[src/rtl/reg_pair_pkg.sv]
// reg_pair_pkg: shared definitions for the reg_pair_arbiter slice.
//   - state_t       : arbiter FSM encoding (3-bit)
//   - REQ_A / REQ_B : requester IDs, also the encoding of the round-robin pointer
//   - DEFAULT_WIDTH : default register/data width
package reg_pair_pkg;

    localparam int DEFAULT_WIDTH = 8;

    localparam logic REQ_A = 1'b0;
    localparam logic REQ_B = 1'b1;

    typedef enum logic [2:0] {
        IDLE   = 3'd0,
        BUSY_A = 3'd1,
        BUSY_B = 3'd2,
        DONE_A = 3'd3,
        DONE_B = 3'd4
    } state_t;

endpackage

[src/rtl/reg_pair_core.sv]
// reg_pair_core: twin WIDTH-bit register storage (R0/R1) with synchronous clear.
// Ports:
//   clk, rst        : clock, synchronous active-high clear
//   we, sel, wdata  : single write port (sel 0 = R0, 1 = R1)
//   rsel, rdata     : combinational read mux (rsel 0 = R0, 1 = R1)
//   q0, q1          : current register contents
module reg_pair_core
    import reg_pair_pkg::*;
#(
    parameter int WIDTH = DEFAULT_WIDTH
) (
    input  logic             clk,
    input  logic             rst,
    input  logic             we,
    input  logic             sel,
    input  logic [WIDTH-1:0] wdata,
    input  logic             rsel,
    output logic [WIDTH-1:0] rdata,
    output logic [WIDTH-1:0] q0,
    output logic [WIDTH-1:0] q1
);

    logic [WIDTH-1:0] r0;
    logic [WIDTH-1:0] r1;

    // Clear has priority so an access cut short by reset never lands.
    always_ff @(posedge clk) begin
        if (rst) begin
            r0 <= '0;
            r1 <= '0;
        end else if (we) begin
            if (sel) r1 <= wdata;
            else     r0 <= wdata;
        end
    end

    assign rdata = rsel ? r1 : r0;
    assign q0    = r0;
    assign q1    = r1;

endmodule

[src/rtl/reg_pair_arbiter.sv]
// reg_pair_arbiter: shares the R0/R1 register pair between requesters A and B.
// Each access runs IDLE -> BUSY_x (grant) -> DONE_x (ack) -> IDLE.
// Ports:
//   clk, rst                      : clock, synchronous active-high reset
//   req_x, we_x, sel_x, wdata_x   : requester x transaction (x = a, b)
//   grant_x                       : requester x is being served
//   ack_x                         : one-cycle completion pulse
//   rdata_x                       : result of x's last transaction, held until next ack
//   q0, q1                        : current R0/R1 for the downstream datapath
//   busy                          : FSM not in IDLE
// Build option: ARB_FIXED_PRIO_EN -- A always wins simultaneous requests and the
// round-robin pointer is not built (B may be starved).
//
// state  | meaning
// IDLE   | waiting for a request; arbitration happens here
// BUSY_A | serving A; register access at the closing edge
// BUSY_B | serving B; register access at the closing edge
// DONE_A | ack_a pulse
// DONE_B | ack_b pulse
module reg_pair_arbiter
    import reg_pair_pkg::*;
#(
    parameter int WIDTH = DEFAULT_WIDTH
) (
    input  logic             clk,
    input  logic             rst,
    input  logic             req_a,
    input  logic             we_a,
    input  logic             sel_a,
    input  logic [WIDTH-1:0] wdata_a,
    output logic             grant_a,
    output logic             ack_a,
    output logic [WIDTH-1:0] rdata_a,
    input  logic             req_b,
    input  logic             we_b,
    input  logic             sel_b,
    input  logic [WIDTH-1:0] wdata_b,
    output logic             grant_b,
    output logic             ack_b,
    output logic [WIDTH-1:0] rdata_b,
    output logic [WIDTH-1:0] q0,
    output logic [WIDTH-1:0] q1,
    output logic             busy
);

    state_t           state;
    state_t           state_nxt;
    logic             pick_b;
    logic             serve_b;
    logic             core_we;
    logic             core_sel;
    logic [WIDTH-1:0] core_wdata;
    logic [WIDTH-1:0] core_rdata;

`ifndef ARB_FIXED_PRIO_EN
    logic rr;

    // Pointer names who wins the next tie; flips to the other side after each service.
    always_ff @(posedge clk) begin
        if (rst)                     rr <= REQ_A;
        else if (state == BUSY_A)    rr <= REQ_B;
        else if (state == BUSY_B)    rr <= REQ_A;
    end
`endif

    always_comb begin
        state_nxt = state;
`ifdef ARB_FIXED_PRIO_EN
        pick_b = req_b && !req_a;
`else
        pick_b = req_b && (!req_a || rr == REQ_B);
`endif
        case (state)
            IDLE:    if (req_a || req_b) state_nxt = pick_b ? BUSY_B : BUSY_A;
            BUSY_A:  state_nxt = DONE_A;
            BUSY_B:  state_nxt = DONE_B;
            DONE_A:  state_nxt = IDLE;
            DONE_B:  state_nxt = IDLE;
            default: state_nxt = IDLE;
        endcase
    end

    // The core port is steered to whichever requester holds the grant.
    assign serve_b    = (state == BUSY_B);
    assign core_we    = ((state == BUSY_A) && we_a) || (serve_b && we_b);
    assign core_sel   = serve_b ? sel_b : sel_a;
    assign core_wdata = serve_b ? wdata_b : wdata_a;

    always_ff @(posedge clk) begin
        if (rst) begin
            state   <= IDLE;
            rdata_a <= '0;
            rdata_b <= '0;
        end else begin
            state <= state_nxt;
            if (state == BUSY_A) rdata_a <= we_a ? wdata_a : core_rdata;
            if (state == BUSY_B) rdata_b <= we_b ? wdata_b : core_rdata;
        end
    end

    reg_pair_core #(
        .WIDTH (WIDTH)
    ) u_core (
        .clk   (clk),
        .rst   (rst),
        .we    (core_we),
        .sel   (core_sel),
        .wdata (core_wdata),
        .rsel  (core_sel),
        .rdata (core_rdata),
        .q0    (q0),
        .q1    (q1)
    );

    assign grant_a = (state == BUSY_A);
    assign grant_b = (state == BUSY_B);
    assign ack_a   = (state == DONE_A);
    assign ack_b   = (state == DONE_B);
    assign busy    = (state != IDLE);

endmodule
[config.mk]
export PLATFORM = ihp-sg13g2
export DESIGN_NAME = reg_pair_arbiter
export DESIGN_NICKNAME = d
export VERILOG_FILES = /design/src/rtl/reg_pair_pkg.sv /design/src/rtl/reg_pair_core.sv /design/src/rtl/reg_pair_arbiter.sv
export SDC_FILE = /design/constraint.sdc
export NUM_CORES = 1
export LEC_CHECK = 0
export BUFFER_PORTS_ARGS = -buffer_cell sg13g2_buf_1
export CORE_MARGIN = 20
export CORE_UTILIZATION = 49
export CTS_BUF_LIST = sg13g2_buf_4
export DETAILED_ROUTE_END_ITERATION = 10
export HOLD_SLACK_MARGIN = 0.03
export PLACE_DENSITY = 0.79
export RECOVER_POWER = 25
export SLEW_MARGIN = 25
export SYNTH_ARGS = -nofsm -noshare
export SYNTH_HDL_FRONTEND = slang
export SYNTH_SLANG_ARGS = --single-unit
[constraint.sdc]
create_clock -name clk -period 1.1 [get_ports clk]
set_input_delay 0.165 -clock clk [delete_from_list [all_inputs] [get_ports clk]]
set_output_delay 0.165 -clock clk [all_outputs]
set_load 0.02 [all_outputs]
# After elaboration in Yosys (flattened, before gate mapping)

Cells that the tools add are included.

Register bits after elaboration: 36
Output and inout bits: 37

Reduce and logical (&&, ||, !) cells: 12
Eq/ne operators: 5
Bitwise operators: 1
Mux-type cells: 10

Operators with widths:

| operator                                                               | count |
|---|---|
| 8-bit two-way mux                                                      | 4 |
| 3-bit one-hot mux with 3 select lines                                  | 1 |
| 3-bit by 2-bit equality test with 1-bit output (second input constant) | 2 |
| 2-bit AND reduction                                                    | 2 |
| 3-bit by 1-bit equality test with 1-bit output (second input constant) | 1 |
| 3-bit equality test (second input constant)                            | 1 |
| 1-bit logical AND                                                      | 3 |
| 3-bit zero test                                                        | 1 |
| 1-bit logical OR                                                       | 3 |
| 1-bit two-way mux                                                      | 3 |
| 3-bit two-way mux                                                      | 1 |
| 3-bit nonzero test                                                     | 1 |
| 2-bit two-way mux                                                      | 1 |
| 2-bit inequality test (second input constant)                          | 1 |
| 2-bit nonzero test                                                     | 1 |
| 1-bit zero test                                                        | 1 |
| 1-bit NOT                                                              | 1 |

# Logic depth before layout (Yosys ltp)

Gate-level depths: netlist (run 1).

Word-level depth: 6
Depth in mapped cells: 6
Mapped depth without buffers: 5

# Modules after synthesis

From an unflattened synthesis (run 1), not the netlist that was laid out.

Cells, all modules: 202
Area total of the unflattened synthesis: 3808.4 µm²

By module, submodules not included:

| module           | cells an instance | sequential area each (µm²) | times used | area an instance (µm²) |
|---|---|---|---|---|
| reg_pair_arbiter | 130               | 979.8                      | 1          | 2240.8 |
| reg_pair_core    | 72                | 783.8                      | 1          | 1567.6 |

# Worst setup path before layout (run 1)

Ideal clock, no wire load.

Kind: flip-flop to flip-flop
From: register state[1]
To: register u_core.r1[0], in the netlist u_core.q1[0]
Stages on the path, launching flop included: 6
Slack: 0.005 ns
Data required time: 0.978 ns
Data arrival time: 0.973 ns
Period minus slack after synthesis: 1.095 ns
Path through: dfrbpq_1 -> nor2b_2 -> nand3_1 -> a221oi_1 -> buf_2 -> mux2_1

Word-level cells in the longest chain between the ends: 4
Elaborated cells on any way between the ends: 8
Classes of those cells: 2 x eq/ne; 2 x mux; 4 x reduce/logical

Ends and longest elaborated chain:

| what                                                                                                             | line                                           | RTL |
|---|---|---|
| from (decl)                                                                                                      | reg_pair_arbiter.sv:46                         | `state_t state;` |
| from (signal assigned)                                                                                           | reg_pair_arbiter.sv:95                         | `state <= state_nxt;` |
| 3-bit by 1-bit equality test with 1-bit output or 3-bit by 2-bit equality test with 1-bit output (tied branches) | reg_pair_arbiter.sv:85, reg_pair_arbiter.sv:84 |  |
| 1-bit logical AND                                                                                                | reg_pair_arbiter.sv:85                         | `assign core_we = ((state == BUSY_A) && we_a) \|\| (serve_b && we_b);` |
| 1-bit logical OR                                                                                                 | reg_pair_arbiter.sv:85                         |  |
| 2-bit AND reduction (no line)                                                                                    | -                                              |  |
| to (signal assigned)                                                                                             | reg_pair_core.sv:32                            | `if (sel) r1 <= wdata;` |
| to (decl)                                                                                                        | reg_pair_core.sv:24                            | `logic [WIDTH-1:0] r1;` |

Several ways; a longest one is shown, not always the timed one.
A chain may end at the register's enable or synchronous reset.

# Worst setup path after layout (run 1)

From: register state[1]
To: register u_core.r1[3], in the netlist u_core.q1[3]

The elaborated chain is that of the path after synthesis.

==> metrics.md, run 1 <==
| Metric | Value |
|---|---|
| Critical path buffer and inverter count | 1 |
| Cts bufs inserted | 9 |
| Worst-case clock buffer depth | 2 |
| Max-fanout violation count | 0 |
| Post-route DRC | 0 |
| Worst skew pair latency | 0.22 ns |
| Share of layout cells above drive strength 1 | 0.1194 |
| Via total after detailed routing | ~2k |
| Pwr Total | 3.118 mW |
| CP Max Fanout | 8 |
| Netlist cell types | 26 |
| Fin nets | between 300 and 400 |
| Crit path cell chain | nor2b_2, nand3_1, a221oi_1, buf_8, mux2_1 |
| Clk sink count | 36 |
| Global-route wire length before repair | roughly 14000 um |
| Worst path slowest cell | a221oi_1 |
| Post-route cell area | 4922 um2 |
| Die area | approximately 16000 um2 |
| Number of global-route vias before repair | ~2.0k |
| Wire length on Metal3 | 3959 um |
| Worst-margin pin slew | 0.2457 ns |
| Cell Rows | 22 |
| Iteration count of the initial detailed-routing pass | 4 |
| Filler cells | between 300 and 400 |
| Tcrit/Tclk final | 1.009 |
| RSZ-0062 raised after global routing | true |
| Core area | 7225 um2 |
| Syn. warnings | 1 |
| Metal2 Wirelength | 4747 um |
| N_diodes | 0 |
| Global-route usage over all layers | 0.07935 |
| Setup WS pre-CTS | -0.04387 ns |
| HPWL Detailed | ~7300 um |
| Worst hold path class | input port to flip-flop |
| H-tree levels | 3 |
| Leakage | 167.9 nW |
| Status | complete, but fails checks |
| Total Wirelength | just over 9000 um |
| DRT iter0 DRCs | 138 |
| Pin count of the biggest net entering global routing | 9 |
| IO buf count | 60 |
| Max transition margin | 0.9020 |
| Clock slew at reported path FFs | 0.04 ns |
| Failing checks | negative setup slack |
| Max stage delay on crit path | roughly 0.24 ns |
| Seq. cell area | 1769 um2 |
| Initial core utilization | 0.5181 |
| Initial antenna violation count | 0 |
| Layout area overhead | 31.51% |
| Drt via density | 5.581 |
| Setup-failing EPs final | 4 |
| Die width | 127.4 um |
| Clk root buf | buf_4 |
| # IOs | 61 |
| Pins over their slew limit | 0 |
| Multi-input logic area | between 1500 and 2000 um2 |
| GR Overflow Total | 0 |
| Fin. Hold Viols | 0 |
| Seq/Total Area, Yosys | 0.4712 |
| Post-Syn Area | ~3700 um2 |
| Post-Route Skew | between 0.005 and 0.006 ns |
| Setup ws final | -0.01006 ns |
| Tap cells | 0 |
| Mapped Cells | 227 |
| Crit path kind | flip-flop to flip-flop |
| Crit end category | flip-flop |
| Most frequent cells in the layout | buf_1, tiehi, dfrbpq_1 |
| Register bit total from synthesis | 36 |
| Routability cong. | about 0.52 |
| Final Util | 0.6813 |
| Routed Metal4 length | between 400 and 500 um |
| Wirelength per Cell | around 26 um |
| Number of instances in the placed design | 338 |
| Finished Layout Cells | 360 |
| Fmax | 0.9009 GHz |
| CP Launch Type | flip-flop |
| WP data arrival | 1.21 ns |
| Avg Cell Area, Syn | approximately 16 um2 |
| CTS tree | built |
| Pwr/cell area | 633.5 nW/um2 |
| Peak supply drop | slightly above 4000 uV |
| Commonest non-fill, non-tap cell in the layout | buf_1 |
| Hold buffer count at CTS | 0 |
| Tmin final | 1.110 ns |
| Die span in y | 127.4 um |
| Max Cap Viol | 0 |
| Placed cell area | 4603 um2 |
| CP delay by family, top | simple AND/OR/NAND/NOR gates |
| Antenna Nets Post-Route | 0 |
| Worst EP required | around 1.2 ns |
==> path summary, 6_finish.rpt <==
kind | cells past startpoint | from | slack, ns | endpoint
min | 3 | req_a | 0.15 | state[0]
max | 5 | state[1] | -0.01 | u_core.q1[3]
min reg2reg | 2 | rr | 0.32 | rr
max reg2reg | 5 | state[1] | -0.01 | u_core.q1[3]
==> Yosys cell counts (all sizes together) <==
master | instances | area (um2)
dfrbpq | 36 | 1764
a21oi | 27 | 244.9
o21ai | 25 | 226.8
mux2 | 24 | 435.5
nand2 | 20 | 148.8
buf | 19 | 148.8
nor2b | 17 | 157.9
nand3 | 13 | 117.9
nor3 | 11 | 107.0
a22oi | 7 | 75.94
and4 | 7 | 101.6
inv | 5 | 27.22
nand2b | 4 | 36.29
nand3b | 2 | 25.40
nor2 | 2 | 14.52
nor4 | 2 | 43.55
a21o | 1 | 12.70
a221oi | 1 | 14.52
and3 | 1 | 12.70
nand4 | 1 | 10.89
or2 | 1 | 9.072
tiehi | 1 | 7.258
==> cell families (layout without fill, tap and decap cells) <==
| kind of cell | after synthesis | in the layout | share of synthesized area |
|---|---|---|---|
| flops | 36 | 36 | 0.4712 |
| compound gates | 61 | 61 | 0.1536 |
| simple gates | 81 | 81 | 0.2099 |
| other cells | 1 | 36 | 0.001939 |
| mux | 24 | 24 | 0.1163 |
| buf+inv | 24 | 122 | 0.04702 |
==> where the power goes <==
part,internal [mW],switching (mW)
Sequential,1.88,0.0457
Combinational,0.248,0.316
Clock,0.311,0.319
Total,2.44,0.682
==> per-stage QoR <==
step	TNS [ns]	hold WS, ns
floorplan	0	0.2789
global placement	-0.008222	0.3042
detailed placement	-0.2350	0.3066
CTS	0	0.1360
global route	-0.3991	0.1290
finish	-0.01899	0.1461
==> worst reg2reg max path, stage by stage (launching register included) <==
cell and delay (ns):
dfrbpq_2 0.20, nor2b_2 0.12, nand3_1 0.12, a221oi_1 0.24
buf_8 0.15, mux2_1 0.16
==> state kept, by name, summed over array words and instances, names as in the netlist <==
register,cells
rdata_a,8
rdata_b,8
u_core.q0,8
u_core.q1,8
state,3
rr,1
==> repair_timing <==
item | CTS | global route
setup buffers | 3 | 6
pin swaps | 6 | 7
gates resized for setup | 11 | 10
endpoints found under the setup margin | 13 | 31
==> final cells by class <==
type / count / share of cell area
Clock buffer: 9 / 0.02654
Clock inverter: 4 / 0.004423
Inverter: 5 / 0.005529
Multi-Input combinational cell: 166 / 0.3745
Sequential cell: 36 / 0.3594
Tie cell: 36 / 0.05308
Timing Repair Buffer: 104 / 0.1766
==> per-layer routing <==
metal,up-vias,track usage,share of wire
Metal4,0,0.002943,0.052
Metal3,57,0.1195,0.43
Metal2,888,0.2063,0.52
Metal1,1064,-,-
Metal5,-,0,0
Power figures use the tool's default switching activity.
==> inputs of run 2 (changes only) <==
- CORE_UTILIZATION: 49 -> 50
- GPL_ROUTABILITY_DRIVEN: default -> 0
- PLACE_DENSITY: 0.79 -> 0.8
- SYNTH_HIERARCHICAL: default -> 1
==> metrics.md, run 2 <==
| Metric | Value |
|---|---|
| Status | complete, but fails checks |
| Failing checks | negative setup slack |
| N_diodes | 0 (unchanged) |
| Tap cells | 0 (unchanged) |
| Clk root buf | buf_4 |
| H-tree levels | 3 (unchanged) |
| Pwr/cell area | 642.9 nW/um2 (+1.5%) |
| Pwr Total | 3.263 mW (+4.6%) |
| Clock slew at reported path FFs | 0.04 ns (about the same) |
| Synth top area share | 0.4631 (-0.008114) |
| Max transition margin | 0.9110 (+0.008986) |
| Die width | 127.3 um (about the same) |
| Share of layout cells above drive strength 1 | 0.1893 (+0.06990) |
| Commonest non-fill, non-tap cell in the layout | buf_1 |
| Layout area overhead | 33.25% |
| Worst EP required | 1.21 ns (about the same) |
| Pins over their slew limit | 0 (unchanged) |
| Initial core utilization | 0.5271 (+0.009041) |
| Fmax | 0.8105 GHz (-10%) |
| Initial antenna violation count | 0 (unchanged) |
| Core area | 7225 um2 (unchanged) |
| Peak supply drop | 5071 uV (+23%) |
| Yosys top cell by area | dfrbpq_1 |
| RSZ-0062 raised after global routing | true |
| Pin count of the biggest net entering global routing | 9 (unchanged) |
| CP Max Fanout | 7 (-1) |
| Cts bufs inserted | 9 (unchanged) |
| Filler cells | 328 (-8.4%) |
| Die span in y | 127.3 um (about the same) |
| Seq/Total Area, Yosys | 0.4631 (-0.008114) |
| Wirelength per Cell | 24.36 um (-4.5%) |
| CP dominant cell by count | mux2_1 |
| Syn. warnings | 4 (+3) |
| Tmin final | 1.234 ns (+0.1237 ns) |
| DRT iter0 DRCs | 79 (-43%) |
| Cell Rows | 22 (unchanged) |
| Antenna Nets Post-Route | 0 (unchanged) |
| Metal2 Wirelength | 4325 um (-8.9%) |
| Wire length on Metal3 | 3658 um (-7.6%) |
| Max-fanout violation count | 0 (unchanged) |
| Number of global-route vias before repair | 1875 (-8.4%) |
| Global-route usage over all layers | 0.07030 (-0.009053) |
| Max stage delay on crit path | 0.22 ns (-0.02 ns) |
| Post-Route Skew | 0.006944 ns (+0.001524 ns) |
| Max Cap Viol | 0 (unchanged) |
| Post-route DRC | 0 (unchanged) |
| Commonest cells in the synthesized netlist | mux2_1, dfrbpq_1, nor3_1 |
| Fin nets | 360 (-5.8%) |
| Clk sink count | 36 (unchanged) |
| CP delay by family, top | multiplexers |
| Die area | 16200 um2 (-0.20%) |
| Crit end category | flip-flop |
| Post-Syn Area | 3808 um2 (+1.7%) |
| Worst path slowest cell | mux2_2 |
| Worst hold path class | input port to flip-flop |
| Crit path kind | flip-flop to flip-flop |
| Netlist cell types | 22 (-15%) |
| Hold buffer count at CTS | 0 (unchanged) |
| Mapped Cells | 202 (-11%) |
| WP data arrival | 1.34 ns (+0.13 ns) |
| CP Launch Type | flip-flop |
| Critical path buffer and inverter count | 1 (unchanged) |
| Sum of negative setup slack | -2.070 ns (-2.051 ns) |
| Tcrit/Tclk final | 1.122 (+0.1125) |
| Fin. Hold Viols | 0 (unchanged) |
| Drt via density | 5.438 (-2.6%) |
| Worst skew pair latency | 0.23 ns (about the same) |
| Crit path cell chain | nand2b_2, nor2_2, mux2_2, buf_1, mux2_1, mux2_1, nor3_2, nor3_1 |
| Leakage | 168.1 nW (+0.15%) |
| Most frequent cells in the layout | buf_1, mux2_1, tiehi |
| Most common cell in the synthesized netlist | mux2_1 |
| Worst-margin pin slew | 0.2232 ns (-0.02253 ns) |
| IO buf count | 60 (unchanged) |
| Dominant cells by area after synthesis | dfrbpq_1, mux2_1, nor3_1 |
| CTS tree | built |
| Synth Flop Type | dfrbpq_1 |
| HPWL Detailed | 6375 um (-12%) |
| Via total after detailed routing | 1838 (-8.5%) |
| Total Wirelength | 8232 um (-10%) |
| Setup ws final | -0.1338 ns (-0.1237 ns) |
| Global-route wire length before repair | 12070 um (-13%) |
| Routed Metal4 length | 248 um (-48%) |
| Setup-failing EPs final | 32 (+28) |
| GR Overflow Total | 0 (unchanged) |
| Avg Cell Area, Syn | 18.85 um2 (+14%) |
| # IOs | 61 (unchanged) |
| Worst-case clock buffer depth | 2 (unchanged) |
| Iteration count of the initial detailed-routing pass | 4 (unchanged) |
| Setup WS pre-CTS | -0.1152 ns (-0.07133 ns) |
| Register bit total from synthesis | 36 (unchanged) |
==> run 2: what timing repair did <==
item,4_1_cts,5_1_grt
endpoints found under the hold margin,0,0
pin swaps,2,9
resized for setup,22,12
endpoints found under the setup margin,36,37
setup buffers,4,15
==> run 2: final timing paths <==
| check | start | slack, ns | end | depth (start not counted) |
|---|---|---|---|---|
| worst max-delay path | state[2] | -0.13 | rdata_b[2] | 8 |
| worst min-delay path | req_b | 0.17 | state[1] | 3 |
| worst min register to register | rdata_b[1] | 0.29 | rdata_b[1] | 2 |
| worst max register to register | state[2] | -0.13 | rdata_b[2] | 8 |
==> run 2: cell families (layout without fill, tap and decap cells) <==
group / count (synthesis) / after routing / synth area share
AO/OA/AOI/OAI: 21 / 21 / 0.05002
buffers and inverters: 18 / 120 / 0.06003
flip-flops: 36 / 36 / 0.4631
multiplexers: 49 / 49 / 0.2334
other: 2 / 36 / 0.003811
AND/OR/NAND/NOR: 76 / 76 / 0.1896
==> run 2: worst min-delay path, delay by kind of cell <==
family | cells | cell delay [ns]
compound gates | 1 | 0.09
buf+inv | 1 | 0.06
simple gates | 1 | 0.05
==> run 2: where the power goes <==
part | total, mW | internal (mW) | switching [mW]
registers | 1.95 | 1.91 | 0.0402
clock network | 0.614 | 0.310 | 0.303
logic | 0.704 | 0.341 | 0.362
total | 3.26 | 2.56 | 0.706
==> run 2: layout make-up <==
type / count / area, um2 / share of cell area
Tie cell: 36 / 261.3 / 0.05148
Inverter: 2 / 10.89 / 0.002145
Timing Repair Buffer: 105 / 923.5 / 0.1820
Clock buffer: 9 / 130.6 / 0.02574
Clock inverter: 4 / 21.77 / 0.004290
Multi-Input combinational cell: 146 / 1960 / 0.3861
Sequential cell: 36 / 1767 / 0.3482
==> run 2: per-layer routing <==
layer | track usage | part of all wire | up-vias
Metal4 | 0.0008870 | 0.030 | 0
Metal3 | 0.1126 | 0.44 | 45
Metal2 | 0.1756 | 0.53 | 819
Metal1 | - | - | 974
Metal5 | 0 | 0 | -
==> run 2: stage by stage <==
stage | hold slack [ns] | cell area (um2) | std cells | utilization
2_1_floorplan | 0.2876 | 4139 | 236 | -
3_3_place_gp | 0.2815 | 4569 | 308 | 0.6323
3_5_place_dp | 0.2816 | 4569 | 308 | 0.6323
4_1_cts | 0.1474 | 4895 | 325 | 0.6775
5_1_grt | 0.1537 | 5075 | 338 | 0.7024
6_report | 0.1651 | 5075 | 338 | 0.7024
==> inputs of run 3 (changes only) <==
- MAX_ROUTING_LAYER: default -> Metal4
==> metrics.md, run 3 (synthesis gave the netlist of run 2 again) <==
| Metric | Value |
|---|---|
| Status | complete, but fails checks |
| Failing checks | negative setup slack |
| Max Cap Viol | 0 (unchanged) |
| Max stage delay on crit path | 0.23 ns (about the same) |
| Antenna Nets Post-Route | 0 (unchanged) |
| RSZ-0062 raised after global routing | true |
| Core area | 7225 um2 (unchanged) |
| Worst-margin pin slew | 0.2206 ns (-0.002612 ns) |
| IO buf count | 60 (unchanged) |
| GR Overflow Total | 0 (unchanged) |
| Initial antenna violation count | 0 (unchanged) |
| Worst Hold Path Cells | 3 (unchanged) |
| Crit end category | flip-flop |
| Tcrit/Tclk final | 1.113 (-0.008465) |
| Clk root buf | buf_4 |
| Worst hold path class | input port to flip-flop |
| CTS tree | built |
| Global-route usage over all layers | 0.09822 (+0.02792) |
| Post-route DRC | 0 (unchanged) |
| Initial core utilization | 0.5271 (unchanged) |
| Iteration count of the initial detailed-routing pass | 4 (unchanged) |
| Fin. Hold Viols | 0 (unchanged) |
| CP Max Fanout | 7 (unchanged) |
| Cell Rows | 22 (unchanged) |
| H-tree levels | 3 (unchanged) |
| Most frequent cells in the layout | buf_1, mux2_1, tiehi |
| Worst EP required | 1.21 ns (about the same) |
| Wirelength per Cell | 24.29 um (-0.26%) |
| Via total after detailed routing | 1825 (-0.71%) |
| Critical path buffer and inverter count | 1 (unchanged) |
| Launch point of the worst reg-to-reg path | state[2] |
| Tmin final | 1.224 ns (-0.009311 ns) |
| Number of global-route vias before repair | 1881 (+0.32%) |
| Max transition margin | 0.9120 (+0.001042) |
| Leakage | 168.9 nW (+0.46%) |
| DRT iter0 DRCs | 70 (-11%) |
| Peak supply drop | 5203 uV (+2.6%) |
| Die area | 16200 um2 (unchanged) |
| Reg-to-reg slack, setup | -0.12 ns (about the same) |
| Max-fanout violation count | 0 (unchanged) |
| Worst-case clock buffer depth | 2 (unchanged) |
| Global-route wire length before repair | 12100 um (+0.18%) |
| Commonest non-fill, non-tap cell in the layout | buf_1 |
| Tap cells | 0 (unchanged) |
| Setup ws final | -0.1245 ns (+0.009311 ns) |
| Die width | 127.3 um (unchanged) |
| Post-Route Skew | 0.005333 ns (-0.001611 ns) |
| Worst path slowest cell | mux2_2 |
| Sum of negative setup slack | -1.873 ns (+0.1978 ns) |
| Worst hold slack | 0.1580 ns (-0.007143 ns) |
| CP Launch Type | flip-flop |
| HPWL Detailed | 6375 um (unchanged) |
| Fmax | 0.8167 GHz (+0.76%) |
| Fin nets | 358 (-0.56%) |
| Drt via density | 5.432 (-0.12%) |
| Setup-failing EPs final | 32 (unchanged) |
| Clock slew at reported path FFs | 0.04 ns (about the same) |
| CP delay by family, top | multiplexers |
| Worst skew pair latency | 0.23 ns (about the same) |
| Capture point of the worst reg-to-reg path | rdata_b[6] |
| Layout area overhead | 32.63% |
| Cts bufs inserted | 9 (unchanged) |
| WP data arrival | 1.33 ns (about the same) |
| Total Wirelength | 8162 um (-0.85%) |
| Pin count of the biggest net entering global routing | 9 (unchanged) |
| Hold EP | state[1] |
| Pwr/cell area | 644.8 nW/um2 (+0.30%) |
| Clk sink count | 36 (unchanged) |
| Hold Path Origin | req_b |
| Crit path kind | flip-flop to flip-flop |
| Die span in y | 127.3 um (unchanged) |
| N_diodes | 0 (unchanged) |
| Crit path cell chain | nand2b_2, nor2_2, mux2_2, buf_2, mux2_1, mux2_1, nor3_2, nor3_2 |
| # IOs | 61 (unchanged) |
| Pins over their slew limit | 0 (unchanged) |
| Share of layout cells above drive strength 1 | 0.1845 (-0.004825) |
| Reg2Reg Depth | 8 (unchanged) |
[run 3: layout make-up]
class | count | area [um2]
timing repair buffer | 103 | 907.2
sequential | 36 | 1767
multi-input combinational | 146 | 1952
inverter | 2 | 10.89
clock inverter | 4 | 21.77
fill | 330 | 2174
clock buffer | 9 | 130.6
tie | 36 | 261.3
[run 3: worst max path at each step]
| stage | start | end | cells after the start |
|---|---|---|---|
| final | state[2] | rdata_b[6] | 8 |
| after global placement | state[2] | rdata_a[3] | 8 |
| after detailed placement | state[2] | rdata_b[3] | 8 |
| after floorplan | state[2] | rdata_b[7] | 9 |
| after CTS | state[2] | rdata_b[3] | 8 |
| after global routing | state[2] | rdata_a[7] | 8 |
[run 3: where the power goes]
part           switching [mW]  internal [mW]
logic                   0.358          0.338
clock network           0.305          0.310
registers              0.0404           1.91
total                   0.703           2.55
[run 3: worst reg2reg max path: cells and delay by family (launching register included)]
kind                   cells  stage delay (ns)
buffers and inverters      1             0.10
DFF                        1             0.18
muxes                      3             0.50
and+or+nand+nor            4             0.32
[run 3: what timing repair did]
item,in CTS,in global routing
pin swaps,2,7
hold buffers,0,0
cloned,0,0
gates resized for setup,22,10
setup buffers,4,14
setup endpoints to repair,36,37
[run 3: metrics by stage]
step / std cells / cell area (um2) / power (mW) / setup WS (ns) / util
6_report: 336 / 5051 / 3.257 / -0.1245 / 0.6991
4_1_cts: 325 / 4895 / 3.212 / -0.1095 / 0.6775
3_3_place_gp: 308 / 4569 / 2.540 / -0.09235 / 0.6323
3_5_place_dp: 308 / 4569 / 2.550 / -0.1152 / 0.6323
2_1_floorplan: 236 / 4139 / 2.400 / -0.1735 / -
5_1_grt: 336 / 5051 / 3.379 / -0.1843 / 0.6991
[run 3: metal layers]
| metal | share of wire | routed length (um) | GRT usage | vias to the layer above |
|---|---|---|---|---|
| Metal1 | - | - | - | 968 |
| Metal2 | 0.52 | 4279 | 0.1801 | 809 |
| Metal3 | 0.44 | 3625 | 0.1099 | 48 |
| Metal4 | 0.032 | 258 | 0.0008870 | 0 |
| Metal5 | 0 | 0 | - | - |
